==> src/rtl/h14tx_island_sequencer.sv <==
// ---------------------------------------------------------------------------
// h14tx_island_sequencer
//
// Purpose:
//   Produces the three-channel 10-bit symbol stream for one HDMI 1.4 data
//   island. One island is made of these parts, in order:
//     - a control-period preamble,
//     - the leading guard band,
//     - N TERC4-coded packets of PACKET_LEN clocks each,
//     - the trailing guard band.
//   Outside an island the block emits control-period tokens that carry the
//   live hsync/vsync levels on channel 0.
//
// Ports:
//   i_clk            pixel clock
//   i_rst            synchronous active-high reset
//   i_start          request an island (only honoured in IDLE with a nonzero count)
//   i_num_packets    packet count sampled with i_start (clamped to MAX_PACKETS)
//   i_hsync/i_vsync  live sync levels, sampled every clock
//   i_pkt_hdr        packet header bit, lands on channel 0 bit 2
//   i_pkt_ch1/ch2    TERC4 nibbles for channels 1 and 2
//   i_pkt_valid      upstream show-ahead source has a word available
//   o_pkt_rd         word consumed this clock (combinational from state)
//   o_sym_ch0/1/2    registered 10-bit symbols
//   o_island         registered: outputs carry guard or packet symbols
//   o_busy           registered: island sequence in progress
//   o_underrun       sticky: a read happened while i_pkt_valid was low
//   o_dbg_state      current FSM state, for checkers and debug
//
// Handshake: o_pkt_rd is high for every DATA clock. The word on
// pkt_hdr/pkt_ch1/pkt_ch2 is consumed at each rising edge where o_pkt_rd=1,
// and its encoded form is visible after that edge. The sequence never stalls.
// If i_pkt_valid is low on a read clock, header 0 and data 0 are encoded
// instead, and o_underrun is set.
// ---------------------------------------------------------------------------
module h14tx_island_sequencer #(
    parameter int PREAMBLE_LEN = 8,
    parameter int GUARD_LEN    = 2,
    parameter int MAX_PACKETS  = 18,
    parameter int PACKET_LEN   = 32,
    localparam int NP_W        = $clog2(MAX_PACKETS + 1)
) (
    input  logic            i_clk,
    input  logic            i_rst,
    input  logic            i_start,
    input  logic [NP_W-1:0] i_num_packets,
    input  logic            i_hsync,
    input  logic            i_vsync,
    input  logic            i_pkt_hdr,
    input  logic [3:0]      i_pkt_ch1,
    input  logic [3:0]      i_pkt_ch2,
    input  logic            i_pkt_valid,
    output logic            o_pkt_rd,
    output logic [9:0]      o_sym_ch0,
    output logic [9:0]      o_sym_ch1,
    output logic [9:0]      o_sym_ch2,
    output logic            o_island,
    output logic            o_busy,
    output logic            o_underrun,
    output logic [2:0]      o_dbg_state
);

    // ------------------------------------------------------------------
    // Phase counter sizing: wide enough for the longest phase
    // ------------------------------------------------------------------
    localparam int PH_MAX0 = (PREAMBLE_LEN > GUARD_LEN) ? PREAMBLE_LEN : GUARD_LEN;
    localparam int PH_MAX  = (PH_MAX0 > PACKET_LEN) ? PH_MAX0 : PACKET_LEN;
    localparam int PH_W    = (PH_MAX > 1) ? $clog2(PH_MAX) : 1;

    localparam logic [PH_W-1:0] PRE_LAST = PH_W'(PREAMBLE_LEN - 1);
    localparam logic [PH_W-1:0] GRD_LAST = PH_W'(GUARD_LEN - 1);
    localparam logic [PH_W-1:0] PKT_LAST = PH_W'(PACKET_LEN - 1);
    localparam logic [NP_W-1:0] NP_MAX   = NP_W'(MAX_PACKETS);

    // ------------------------------------------------------------------
    // Fixed symbol values
    // ------------------------------------------------------------------
    localparam logic [9:0] CTL_00    = 10'b1101010100;
    localparam logic [9:0] CTL_01    = 10'b0010101011;
    localparam logic [9:0] CTL_10    = 10'b0101010100;
    localparam logic [9:0] CTL_11    = 10'b1010101011;
    localparam logic [9:0] GUARD_SYM = 10'b0100110011;

    typedef enum logic [2:0] {
        S_IDLE = 3'd0,
        S_PRE  = 3'd1,
        S_LGB  = 3'd2,
        S_DATA = 3'd3,
        S_TGB  = 3'd4
    } state_t;

    // Control-period token for the pair {c1, c0}
    function automatic logic [9:0] f_ctl(input logic [1:0] c);
        logic [9:0] sym;
        case (c)
            2'b00:   sym = CTL_00;
            2'b01:   sym = CTL_01;
            2'b10:   sym = CTL_10;
            default: sym = CTL_11;
        endcase
        return sym;
    endfunction

    // TERC4 encoding of one 4-bit word
    function automatic logic [9:0] f_terc4(input logic [3:0] d);
        logic [9:0] sym;
        case (d)
            4'h0:    sym = 10'b1010011100;
            4'h1:    sym = 10'b1001100011;
            4'h2:    sym = 10'b1011100100;
            4'h3:    sym = 10'b1011100010;
            4'h4:    sym = 10'b0101110001;
            4'h5:    sym = 10'b0100011110;
            4'h6:    sym = 10'b0110001110;
            4'h7:    sym = 10'b0100111100;
            4'h8:    sym = 10'b1011001100;
            4'h9:    sym = 10'b0100111001;
            4'hA:    sym = 10'b0110011100;
            4'hB:    sym = 10'b1011000110;
            4'hC:    sym = 10'b1010001110;
            4'hD:    sym = 10'b1001110001;
            4'hE:    sym = 10'b0101100011;
            default: sym = 10'b1011000011;
        endcase
        return sym;
    endfunction

    // ------------------------------------------------------------------
    // State and counters
    // ------------------------------------------------------------------
    state_t          r_state;
    state_t          w_state_nxt;
    logic [PH_W-1:0] r_phase;
    logic [PH_W-1:0] w_phase_nxt;
    logic [NP_W-1:0] r_pkt;
    logic [NP_W-1:0] w_pkt_nxt;
    logic [NP_W-1:0] r_count;
    logic [NP_W-1:0] w_count_nxt;
    logic            w_start_acc;

    // Output-stage registers
    logic [9:0] r_sym_ch0;
    logic [9:0] r_sym_ch1;
    logic [9:0] r_sym_ch2;
    logic       r_island;
    logic       r_busy;
    logic       r_underrun;

    // Next-symbol and datapath wires
    logic [9:0]      w_sym_ch0_nxt;
    logic [9:0]      w_sym_ch1_nxt;
    logic [9:0]      w_sym_ch2_nxt;
    logic            w_island_nxt;
    logic            w_busy_nxt;
    logic            w_underrun_nxt;
    logic            w_pkt_rd;
    logic            w_first_data;
    logic            w_hdr_eff;
    logic [3:0]      w_ch1_eff;
    logic [3:0]      w_ch2_eff;
    logic [NP_W-1:0] w_num_clamped;

    assign w_num_clamped = (i_num_packets > NP_MAX) ? NP_MAX : i_num_packets;

    // ------------------------------------------------------------------
    // FSM: state register
    // ------------------------------------------------------------------
    always_ff @(posedge i_clk) begin
        if (i_rst) begin
            r_state <= S_IDLE;
            r_phase <= '0;
            r_pkt   <= '0;
            r_count <= '0;
        end else begin
            r_state <= w_state_nxt;
            r_phase <= w_phase_nxt;
            r_pkt   <= w_pkt_nxt;
            r_count <= w_count_nxt;
        end
    end

    // ------------------------------------------------------------------
    // FSM: next state and counters
    // ------------------------------------------------------------------
    always_comb begin
        w_state_nxt = r_state;
        w_phase_nxt = r_phase + 1'b1;
        w_pkt_nxt   = r_pkt;
        w_count_nxt = r_count;
        w_start_acc = 1'b0;

        case (r_state)
            S_IDLE: begin
                w_phase_nxt = '0;
                // A zero packet count never opens an island.
                if (i_start && (i_num_packets != '0)) begin
                    w_state_nxt = S_PRE;
                    w_count_nxt = w_num_clamped;
                    w_pkt_nxt   = '0;
                    w_start_acc = 1'b1;
                end
            end

            S_PRE: begin
                if (r_phase == PRE_LAST) begin
                    w_state_nxt = S_LGB;
                    w_phase_nxt = '0;
                end
            end

            S_LGB: begin
                if (r_phase == GRD_LAST) begin
                    w_state_nxt = S_DATA;
                    w_phase_nxt = '0;
                    w_pkt_nxt   = '0;
                end
            end

            S_DATA: begin
                if (r_phase == PKT_LAST) begin
                    w_phase_nxt = '0;
                    if (r_pkt == (r_count - 1'b1)) begin
                        w_state_nxt = S_TGB;
                        w_pkt_nxt   = '0;
                    end else begin
                        w_pkt_nxt = r_pkt + 1'b1;
                    end
                end
            end

            S_TGB: begin
                // Unconditional return: the next clock is always one IDLE
                // clock, where a new start may be accepted.
                if (r_phase == GRD_LAST) begin
                    w_state_nxt = S_IDLE;
                    w_phase_nxt = '0;
                end
            end

            default: begin
                w_state_nxt = S_IDLE;
                w_phase_nxt = '0;
                w_pkt_nxt   = '0;
            end
        endcase
    end

    // ------------------------------------------------------------------
    // Packet datapath
    // ------------------------------------------------------------------
    assign w_pkt_rd = (r_state == S_DATA);

    // Bit 3 of the channel-0 word is cleared only on the very first packet
    // clock of the island.
    assign w_first_data = (r_pkt == '0) && (r_phase == '0);

    // On an underrun, substitute header 0 and data 0 rather than stalling.
    assign w_hdr_eff = i_pkt_valid ? i_pkt_hdr : 1'b0;
    assign w_ch1_eff = i_pkt_valid ? i_pkt_ch1 : 4'h0;
    assign w_ch2_eff = i_pkt_valid ? i_pkt_ch2 : 4'h0;

    // ------------------------------------------------------------------
    // Symbol selection for the output stage
    // ------------------------------------------------------------------
    always_comb begin
        w_sym_ch0_nxt  = f_ctl({i_vsync, i_hsync});
        w_sym_ch1_nxt  = CTL_00;
        w_sym_ch2_nxt  = CTL_00;
        w_island_nxt   = 1'b0;
        w_busy_nxt     = (r_state != S_IDLE);
        w_underrun_nxt = r_underrun;

        case (r_state)
            S_PRE: begin
                // Preamble marks a data island: CTL0=1, CTL1=0, CTL2=1, CTL3=0.
                w_sym_ch1_nxt = CTL_01;
                w_sym_ch2_nxt = CTL_01;
            end

            S_LGB, S_TGB: begin
                w_sym_ch0_nxt = f_terc4({2'b11, i_vsync, i_hsync});
                w_sym_ch1_nxt = GUARD_SYM;
                w_sym_ch2_nxt = GUARD_SYM;
                w_island_nxt  = 1'b1;
            end

            S_DATA: begin
                w_sym_ch0_nxt = f_terc4({~w_first_data, w_hdr_eff, i_vsync, i_hsync});
                w_sym_ch1_nxt = f_terc4(w_ch1_eff);
                w_sym_ch2_nxt = f_terc4(w_ch2_eff);
                w_island_nxt  = 1'b1;
            end

            default: begin
                // IDLE: control tokens with the live sync levels on channel 0
            end
        endcase

        if (w_start_acc) begin
            w_underrun_nxt = 1'b0;
        end else if (w_pkt_rd && !i_pkt_valid) begin
            w_underrun_nxt = 1'b1;
        end
    end

    // ------------------------------------------------------------------
    // Output stage: one register stage behind the state
    // ------------------------------------------------------------------
    always_ff @(posedge i_clk) begin
        if (i_rst) begin
            r_sym_ch0  <= CTL_00;
            r_sym_ch1  <= CTL_00;
            r_sym_ch2  <= CTL_00;
            r_island   <= 1'b0;
            r_busy     <= 1'b0;
            r_underrun <= 1'b0;
        end else begin
            r_sym_ch0  <= w_sym_ch0_nxt;
            r_sym_ch1  <= w_sym_ch1_nxt;
            r_sym_ch2  <= w_sym_ch2_nxt;
            r_island   <= w_island_nxt;
            r_busy     <= w_busy_nxt;
            r_underrun <= w_underrun_nxt;
        end
    end

    assign o_pkt_rd    = w_pkt_rd;
    assign o_sym_ch0   = r_sym_ch0;
    assign o_sym_ch1   = r_sym_ch1;
    assign o_sym_ch2   = r_sym_ch2;
    assign o_island    = r_island;
    assign o_busy      = r_busy;
    assign o_underrun  = r_underrun;
    assign o_dbg_state = r_state;

endmodule

==> config.mk <==
export PLATFORM = asap7
export DESIGN_NAME = h14tx_island_sequencer
export DESIGN_NICKNAME = d
export VERILOG_FILES = /design/src/rtl/h14tx_island_sequencer.sv
export SDC_FILE = /design/constraint.sdc
export NUM_CORES = 1
export LEC_CHECK = 0
export BUFFER_PORTS_ARGS = -buffer_cell BUFx2_ASAP7_75t_R
export CORE_ASPECT_RATIO = 0.6
export CORE_MARGIN = 3
export CORE_UTILIZATION = 55
export CORNER = BC
export CTS_CLUSTER_DIAMETER = 50
export DETAILED_ROUTE_END_ITERATION = 6
export PLACE_DENSITY_LB_ADDON = 0.05
export SYNTH_ARGS = -nofsm -noshare
export SYNTH_HDL_FRONTEND = slang
export SYNTH_SLANG_ARGS = --single-unit
==> constraint.sdc <==
# times in ps, capacitances in fF
create_clock -name i_clk -period 400 [get_ports i_clk]
set_input_delay 0 -clock i_clk [delete_from_list [all_inputs] [get_ports i_clk]]
set_output_delay 0 -clock i_clk [all_outputs]
set_load 2 [all_outputs]
# --- Word level (Yosys, flattened, before mapping) ---
# Memories as Yosys holds them, arrays and structs flattened.
# Cells that the tools add are included.
# Widths: inputs -> output; s select.
op_classes:
  n_addsub: 3
  order_cmp: 1
  n_eq_ne: 16
  n_mux: 28
  bitwise: 2
  reduce_logical: 17
ops:
  columns: ["op", "count"]
  rows:
  - ["$pmux 10 s3", 4]
  - ["$mux 5", 8]
  - ["$pmux 10 s2", 1]
  - ["$pmux 5 s4", 1]
  - ["$mux 3", 6]
  - ["$pmux 3 s5", 1]
  - ["$pmux 5 s3", 1]
  - ["$add 5x1->5 const B", 2]
  - ["$logic_not 5->1", 2]
  - ["$mux 4", 2]
  - ["$ne 2x2->1 const B", 4]
  - ["$eq 3x2->1 const B", 2]
  - ["$reduce_and 6->1", 1]
  - ["$reduce_or 2->1", 3]
  - ["$eq 5x1->1 const B", 1]
  - ["$eq 5x3->1 const B", 1]
  - ["$eq 5x5->1", 1]
  - ["$eq 5x5->1 const B", 1]
  - ["$gt 5x5->1 const B", 1]
  - ["$reduce_bool 5->1", 1]
  - ["$sub 5x1->5 const B", 1]
  - ["$mux 1", 4]
  - ["$ne 2x1->1 const B", 2]
  - ["$reduce_and 4->1", 1]
  - ["12 further kinds", 15]
totals:
  ff_bits: 51
  mem_bits_ro: 480
  in_bits: 20
  output_inout_bits: 37
  elab_cells: 80
  n_memories: 3
memory_table:
  columns: ["memory", "depth", "width", "rd", "rd_clocked_by_memory_dff", "wr", "line_no", "source"]
  rows:
  - ["(name not given)", 16, 10, 1, 0, 0, "107", "case (d)"]
  - ["(name not given)", 16, 10, 1, 0, 0, "107", null]
  - ["(name not given)", 16, 10, 1, 0, 0, "107", null]

# --- Depth between registers and ports, before layout ---
# Gate-level depths: netlist of run 1.
depth:
  depth_word: 5
  depth_mapped: 8
  ltp_nobuf: 7

# --- Worst setup path after synthesis of run 1 ---
# No wires, ideal clock.
synth_path:
  path_kind: "register to register"
  start: "register r_phase[1]"
  end: "register r_sym_ch0[4] (netlist: o_sym_ch0[4])"
  setup_ps: 14.3
  arrival_time_ps: 189.8
  required_ps: 385.7
  slack_ps: 195.9
  path_stages_with_launch: 8
  path_buffers: 1
  period_less_slack_ps: 204.1
  path_cell_list: "DFFHQNx1 AND4x1 AND4x2 BUFx6f NAND2x2 OA211x2 AO21x1 OAI21x1"
synth_via:
  elab_chain_len: 5
synth_rtl:
  columns: ["element", "line_no", "source"]
  rows:
  - ["start: declaration", "133", "logic [PH_W-1:0] r_phase;"]
  - ["start signal: assignment", "176", "r_phase <= w_phase_nxt;"]
  - ["$logic_not 5->1", "255", "assign w_first_data = (r_pkt == '0) && (r_phase == '0);"]
  - ["$logic_and 1x1->1", "255", null]
  - ["$not 1->1", "288", "w_sym_ch0_nxt = f_terc4({~w_first_data, w_hdr_eff, i_vsync, i_hsync});"]
  - ["$mem_v2 16x10", null, null]
  - ["$pmux 10 s2", "273", "case (r_state)"]
  - ["end signal: assignment", "318", "r_sym_ch0 <= w_sym_ch0_nxt;"]
  - ["end: declaration", "142", "logic [9:0] r_sym_ch0;"]
# No other way between the ends.
# A chain may end at the register's enable or synchronous reset.

# --- Worst setup path in the final report of run 1 ---
layout_path:
  start: "register r_state[0] (netlist: o_dbg_state[0])"
  end: "register r_pkt[0]"
layout_via:
  elab_chain_len: 4
  elab_cells_between_ends: 12
  cone_classes: "7 x eq/ne; 1 x mux; 1 x bitwise; 3 x reduce/logical"
layout_rtl:
  columns: ["element", "line_no", "source"]
  rows:
  - ["start: declaration", "131", "state_t r_state;"]
  - ["start signal: assignment", "175", "r_state <= w_state_nxt;"]
  - ["$eq 3x3->1 / $eq 3x1->1 (equally long branches)", "192", "case (r_state)"]
  - ["$reduce_or 2->1 (no line)", null, null]
  - ["$not 1->1 (no line)", null, null]
  - ["$reduce_and 4->1 (no line)", null, null]
  - ["end signal: assignment", "177", "r_pkt <= w_pkt_nxt;"]
  - ["end: declaration", "135", "logic [NP_W-1:0] r_pkt;"]
# Parallel ways exist; a longest one is shown, timed or not.

==> out/qor.csv, run 1 <==
metric,value,unit
outcome,completed,
irDropWorstVdd,4.25,mV
cts_resized,0,
start_kind,flop,
root_buffer,BUFx4,
crit_buf_inv,1,
finalMaxSlewViolations,0,
r2r_cells,7,
synth.avg_cell_area,0.116,um^2
route.detailed.drc,0,
core_area,84.9,um^2
p_leak,35.3,nW
synth_cell_type_count,34,
crit_family,simple AND/OR/NAND/NOR gates,
crit_cells,7,
routedWlPerCell,1.99,um
rsz0062_at_grt,false,
worst_pin_slew,101,ps
crit_path_end_kind,flop,
timing.final.hold_violations,0,
synth_warnings,1,
synth_area,48.6,um^2
io_buffers,56,
power.total,0.947,mW
path_cells,"NOR2x1, NAND2x2, INVx1, NAND2x1, AND2x2, XNOR2x2, AND2x2",
ys_seq_area_frac,0.306,
drt_wl_total,1.09,mm
start_util,0.572,
track_usage,0.0533,
gp_routability_congestion,0.543,
rrSetupSlack,129,ps
gr-usage-m4,0.0321,
critPathMaxFanout,16,
path_common_cell,AND2x2,
insertion_delay,46,ps
drv_cap,0,
max_freq,3690,MHz
area_growth,14.5,%
min_period,271,ps
cpPeakStageDelay,67,ps
setup_viol,0,
grt_max_degree,17,
final_util,0.656,
grt_use_m2,0.130,
cts_setup_buffers,0,
ioPinCount,57,
die_y,13.3,um
clkSinkCount,51,
grt.busiest_layer,M2,
cp_slowest_cell,DFFHQNx1,
grt_pass1_wl,1.70,mm
grt_pass1_vias,3410,
final.period_utilization,0.677,
finalHoldWorstSlack,1.17,ps
critPathKind,reg2reg,
synth.net_count,439,
hold_start,i_pkt_hdr,
post-place-ws,129,ps
worst_slack,129,ps
cts.path.max_buffers,2,
fin_tns_setup,0,ps
cts_tree,done,
layout_commonest_cell,BUFx2,
drive_gt1_frac,0.400,
dp_hpwl,836,um
htree_levels,2,
cts_hold_buf,32,
required,439,ps
fin_nets,511,
drt.antenna.violating_nets,0,
yosys_register_bits,51,
powerDensity,17000,nW/um^2
die-area,241,um^2
drt_iter0_drc,140,
worstPathArrival,310,ps
diodes,0,
clock_skew,3.68,ps
rows,26,
vias,3814,
timing.rr.end,r_pkt[0],
grt-ovfl-total,0,
synth_cells,419,
final_cell_mix,"BUFx2 (89), INVx1 (72), DFFHQNx1 (51)",
use_m3,0.0869,
die_width,18.1,um
clk_pin_slew,22,ps
hp-class,in2reg,
min_to,o_sym_ch0[7],
holdPathStages,5,
slew_headroom,0.683,
dr.pass1.iters,3,
cts_buffers,5,
via_per_inst,7.01,
reg2reg_from,o_dbg_state[0],
## kinds of logic (layout without fill, tap and decap cells)
family,Yosys count,count (layout),synth area share
simple gates,131,131,0.250
compound gates,117,117,0.265
buf+inv,96,169,0.103
flops,51,51,0.306
xor+xnor,20,20,0.0660
fa+ha+maj,4,4,0.0108
## area by class of cell
type                    instances  area (um^2)
repair buffers                 89         6.49
inverters                      72         3.15
well taps                      52         1.52
flip-flops and latches         51         14.9
multi-input cells             272         28.7
fillers                       477         29.2
clock buffers                   6        0.744
clock inverters                 2        0.175
## power breakdown
group / switching, mW / leakage (nW) / internal [mW] / total, mW
combinational: 0.261 / 26.7 / 0.240 / 0.501
clock: 0.0665 / 0.739 / 0.0506 / 0.117
sequential: 0.0430 / 7.90 / 0.286 / 0.329
## sequential cells by signal, summed over array words and instances (netlist names)
register and flops:
o_sym_ch0 10, o_sym_ch1 10, o_sym_ch2 10, r_count 5
r_phase 5, r_pkt 5, o_dbg_state 3, o_busy 1
o_island 1, o_underrun 1
## per-layer routing
layer	wire length, um	up-vias	share of wire
M4	171	33	0.16
M1	-	1553	-
M5	35	0	0.032
M6	0	0	0
M3	430	269	0.40
M7	0	-	0
M2	447	1959	0.41
## cells in the mapped netlist, drive strengths merged
cell / count / share of area
OR3: 15 / 0.027
BUF: 24 / 0.038
OAI21: 11 / 0.026
OA33: 1 / 0.0030
XOR2: 6 / 0.020
AO21: 38 / 0.068
OR4: 1 / 0.0021
AO221: 6 / 0.018
INV: 72 / 0.065
OA211: 17 / 0.041
AND3: 25 / 0.045
OA21: 23 / 0.048
AND5: 2 / 0.0048
AOI21: 8 / 0.019
NOR3: 3 / 0.0099
NOR2: 15 / 0.027
AND4: 10 / 0.021
AOI221: 1 / 0.0042
XNOR2: 14 / 0.046
DFFHQN: 51 / 0.31
AOI211: 5 / 0.018
NAND2: 27 / 0.051
AO22: 1 / 0.0027
AND2: 22 / 0.040
MAJ: 4 / 0.011
AO32: 5 / 0.012
OR2: 9 / 0.016
OA222: 1 / 0.0036
OR5: 1 / 0.0024
NAND3: 1 / 0.0033
## worst max path at each step
| stage | start | end | slack (ps) |
|---|---|---|---|
| 2_1_floorplan | r_phase[1] | o_sym_ch0[4] | 196 |
| 3_3_place_gp | o_dbg_state[1] | r_pkt[0] | 136 |
| 3_5_place_dp | o_dbg_state[1] | r_pkt[0] | 129 |
| 4_1_cts | o_dbg_state[1] | r_pkt[0] | 132 |
| 5_1_grt | o_dbg_state[1] | r_pkt[0] | 122 |
| 6_report | o_dbg_state[0] | r_pkt[0] | 129 |
## worst min-delay path, stage by stage
cell and delay (ps):
BUFx2 11, NAND2x1 6, OR2x2 17, AO21x1 14
AND3x1 11
## metrics by stage
step	instances	cell area [um^2]
3_3_place_gp	503	52.3
2_1_floorplan	419	48.6
6_report	544	55.7
4_1_cts	543	55.6
5_1_grt	544	55.7
3_5_place_dp	503	52.3
Note: power is estimated with default switching activity, not from simulation.
==> run 2, diff against run 1 <==
- CORE_UTILIZATION: 55 -> 52
- clock period: 400 -> 248 ps (I/O delays scaled with it)
==> out/qor.csv, run 2 (synthesis results as in run 1) <==
metric,value,unit,change
outcome,completed,,
diodes,0,,unchanged
grt-ovfl-total,0,,unchanged
cp_slowest_cell,DFFHQNx1,,
dp_hpwl,833,um,-0.29%
insertion_delay,45,ps,about the same
timing.final.hold_violations,0,,unchanged
r2r_cells,7,,unchanged
clock_skew,3.49,ps,-0.189 ps
wl_m4,168,um,-1.8%
fin_tns_setup,0,ps,unchanged
via_per_inst,6.89,,-1.7%
track_usage,0.0519,,-0.00140
grt_pass1_wl,1.69,mm,-0.76%
critPathKind,reg2reg,,
drt.antenna.violating_nets,0,,unchanged
cts.path.max_buffers,2,,unchanged
routedWlPerCell,1.99,um,-0.27%
vias,3790,,-0.63%
p_leak,36.0,nW,+2.0%
wl_m3,412,um,-4.2%
wl_m2,463,um,+3.6%
area_growth,15.4,%,
die_y,13.5,um,+1.6%
final_cells,550,,+1.1%
clk_pin_slew,23,ps,about the same
path_cells,"AND4x1, AND4x2, NOR2x1, AO21x1, AO221x1, NAND2x1, BUFx2",,
start_util,0.558,,-0.0149
reg2reg_from,r_phase[1],,
grt_max_degree,16,,-1
irDropWorstVdd,6.66,mV,+57%
layout_commonest_cell,BUFx2,,
dr.pass1.iters,4,,+1
cpPeakStageDelay,50,ps,-18 ps
cts_setup_buffers,0,,unchanged
fin_area,56.1,um^2,+0.79%
core_area,87.2,um^2,+2.7%
grt.busiest_layer,M2,,
crit_path_end_kind,flop,,
grt_use_m2,0.129,,-0.000648
timing.rr.end,o_sym_ch0[2],,
min_period,222,ps,-48.5 ps
required,285,ps,-154 ps
finalMaxSlewViolations,0,,unchanged
drive_gt1_frac,0.408,,+0.00722
htree_levels,2,,unchanged
holdPathStages,5,,unchanged
final.period_utilization,0.896,,+0.219
cts_tree,done,,
place_area,53.0,um^2,+1.3%
rows,26,,unchanged
rrSetupSlack,26,ps,-103 ps
cts_resized,0,,unchanged
rsz0062_at_grt,false,,
post-place-cells,511,,+1.6%
gr-usage-m4,0.0298,,-0.00227
powerDensity,27200,nW/um^2,+60%
crit_family,simple AND/OR/NAND/NOR gates,,
post-place-ws,27.7,ps,-101 ps
slew_headroom,0.753,,+0.0703
drt_iter0_drc,145,,+3.6%
io_buffers,56,,unchanged
gp_routability_congestion,0.546,,+0.55%
start_kind,flop,,
fin_nets,517,,+1.2%
die_width,18.5,um,+1.9%
min_to,o_sym_ch0[7],,
root_buffer,BUFx4,,
setup_viol,0,,unchanged
hold_start,i_pkt_hdr,,
finalHoldWorstSlack,1.15,ps,-0.0188 ps
worstPathArrival,259,ps,-51 ps
ioPinCount,57,,unchanged
final_util,0.643,,-0.0121
die-area,249,um^2,+3.5%
max_freq,4500,MHz,+22%
crit_buf_inv,1,,unchanged
hp-class,in2reg,,
power.total,1.52,mW,+61%
worst_slack,25.9,ps,-103 ps
drv_cap,0,,unchanged
critPathMaxFanout,13,,-3
cts_buffers,5,,unchanged
grt_pass1_vias,3342,,-2.0%
route.detailed.drc,0,,unchanged
final_cell_mix,"BUFx2 (88), INVx1 (72), DFFHQNx1 (51)",,
drt_wl_total,1.09,mm,+0.83%
cts_hold_buf,31,,-3.1%
worst_pin_slew,78.9,ps,-22.5 ps
clkSinkCount,51,,unchanged
use_m3,0.0804,,-0.00649
run 2: cell count changes in the layout (fill, tap and decap cells not counted), sizes merged:
cell	change
BUF	+7
INV	-1
run 2: worst reg2reg max path, stage by stage, from the launching register on:
cell      delay, ps
DFFHQNx1         50
AND4x1           34
AND4x2           48
NOR2x1           20
AO21x1           19
AO221x1          22
NAND2x1          10
BUFx2            13
run 2: power breakdown:
part           internal [mW]  switching [mW]
sequential             0.462          0.0586
combinational          0.398           0.434
clock                 0.0670           0.105
total                  0.927           0.598
run 2: layout make-up:
type	count	area (um^2)
clock inverters	1	0.102
fillers	490	31.1
clock buffers	7	0.700
flip-flops and latches	51	14.9
inverters	72	3.15
repair buffers	95	7.04
well taps	52	1.52
multi-input cells	272	28.7
run 2: metal layers:
metal | vias up | share of wire
M2 | 1945 | 0.42
M5 | 0 | 0.045
M3 | 246 | 0.38
M7 | - | 0
M4 | 34 | 0.15
M6 | 0 | 0
M1 | 1565 | -
run 2: how the worst max path moves through the flow:
stage	from	end	slack [ps]	cells after the start
2_1_floorplan	r_phase[1]	o_sym_ch0[4]	44	7
3_3_place_gp	r_phase[1]	o_sym_ch0[5]	29	6
3_5_place_dp	r_phase[1]	o_sym_ch0[5]	28	6
4_1_cts	r_phase[1]	o_sym_ch0[2]	28	7
5_1_grt	o_dbg_state[1]	o_pkt_rd	20	5
6_report	r_phase[1]	o_sym_ch0[2]	26	7
==> run 3, diff against run 2 <==
- CORE_UTILIZATION: 52 -> 55
- clock period: 248 -> 260 ps (I/O delays scaled with it)
==> out/qor.csv, run 3 (synthesis results as in run 1) <==
metric,value,unit,change
outcome,completed,,
reg2reg_from,r_phase[1],,
fin_nets,515,,-0.39%
start_kind,flop,,
drt_wl_total,1.07,mm,-2.1%
io_buffers,56,,unchanged
start_util,0.572,,+0.0149
diodes,0,,unchanged
vias,3746,,-1.2%
setup_viol,0,,unchanged
die_y,13.3,um,-1.5%
gp_routability_congestion,0.529,,-3.0%
root_buffer,BUFx4,,
htree_levels,2,,unchanged
clock_skew,3.81,ps,+0.321 ps
rrSetupSlack,40,ps,+14 ps
power.total,1.46,mW,-4.0%
drt_iter0_drc,137,,-5.5%
core_area,84.9,um^2,-2.6%
fin_area,56.0,um^2,-0.10%
crit_path_end_kind,flop,,
cts_tree,done,,
drt.antenna.violating_nets,0,,unchanged
cpPeakStageDelay,50,ps,about the same
insertion_delay,45,ps,about the same
endpoint,o_sym_ch0[2],,
clkSinkCount,51,,unchanged
cp_slowest_cell,DFFHQNx1,,
critPathKind,reg2reg,,
clk_pin_slew,23,ps,about the same
area_growth,15.3,%,
dr.pass1.iters,4,,unchanged
timing.rr.end,o_sym_ch0[2],,
finalHoldWorstSlack,2.13,ps,+0.974 ps
final_cell_mix,"BUFx2 (87), INVx1 (72), DFFHQNx1 (51)",,
track_usage,0.0519,,about the same
grt_max_degree,17,,+1
powerDensity,26100,nW/um^2,-3.9%
route.detailed.drc,0,,unchanged
routedWlPerCell,1.95,um,-1.7%
slew_headroom,0.760,,+0.00693
final.period_utilization,0.847,,-0.0490
place_area,52.9,um^2,-0.33%
dp_hpwl,825,um,-0.96%
drv_cap,0,,unchanged
die-area,241,um^2,-3.4%
grt_pass1_wl,1.63,mm,-3.5%
startpoint,r_phase[1],,
max_freq,4540,MHz,+0.91%
fin_tns_setup,0,ps,unchanged
r2r_cells,7,,unchanged
worst_pin_slew,76.7,ps,-2.22 ps
hp-class,in2reg,,
rsz0062_at_grt,false,,
ioPinCount,57,,unchanged
min_period,220,ps,-2.00 ps
irDropWorstVdd,6.48,mV,-2.7%
cts.path.max_buffers,2,,unchanged
finalMaxSlewViolations,0,,unchanged
worstPathArrival,258,ps,about the same
grt-ovfl-total,0,,unchanged
via_per_inst,6.84,,-0.80%
critPathMaxFanout,13,,unchanged
required,298,ps,+13 ps
cts_buffers,5,,unchanged
path_cells,"AND4x1, AND4x2, NOR2x1, AO21x1, AO221x1, NAND2x1, BUFx2",,
worst_slack,39.9,ps,+14.0 ps
die_width,18.1,um,-1.9%
drive_gt1_frac,0.405,,-0.00239
rows,26,,unchanged
p_leak,35.9,nW,-0.38%
layout_commonest_cell,BUFx2,,
post-place-ws,40.3,ps,+12.6 ps
grt_pass1_vias,3220,,-3.7%
timing.final.hold_violations,0,,unchanged
[run 3: changes by cell type in the layout (fill, tap and decap cells not counted)]
cell    before  now
BUFx2       88   87
BUFx4f       1    0
INVx3        0    1
BUFx12       0    1
BUFx3        8    6
[run 3: through the flow]
step                      utilization  cells
after floorplan                     -    419
after global placement          0.623    509
after detailed placement        0.623    509
after CTS                       0.660    548
after global routing            0.660    548
final                           0.660    548
[run 3: critical path: cells and delay by family (launching register included)]
family / cells / cell delay, ps
compound gates: 2 / 40
flops: 1 / 50
simple gates: 4 / 109
buf+inv: 1 / 13
[run 3: final cells by class]
class,instances,area (um^2)
repair buffers,93,6.87
clock buffers,6,0.744
well taps,52,1.52
clock inverters,2,0.175
flip-flops and latches,51,14.9
multi-input cells,272,28.7
fillers,506,28.9
inverters,72,3.15
[run 3: report_power, final]
part	leakage [nW]	internal [mW]	switching [mW]	total, mW
clock network	0.739	0.0779	0.101	0.179
registers	7.90	0.440	0.0637	0.504
logic	27.2	0.376	0.404	0.781
total	35.9	0.894	0.569	1.46
[run 3: how the worst min path moves through the flow]
stage | startpoint | end | depth (start not counted)
global route | i_pkt_hdr | o_sym_ch0[7] | 5
CTS | i_pkt_hdr | o_sym_ch0[7] | 5
finish | i_pkt_valid | o_sym_ch2[4] | 4
global placement | i_num_packets[1] | r_count[1] | 3
floorplan | i_num_packets[1] | r_count[1] | 2
detailed placement | i_num_packets[1] | r_count[1] | 3
[run 3: what timing repair did]
action / 4_1_cts / 5_1_grt
setup buffers: 0 / 0
hold buffers: 31 / 0
resized for setup: 0 / 0
hold endpoints to repair: 28 / 0
[run 3: layer usage]
layer  track usage  vias up  wire (um)
M6               0        0          0
M5          0.0125        0         38
M2           0.128     1944        458
M4          0.0296       27        149
M3          0.0850      214        425
M7               0        -          0
M1               -     1561          -
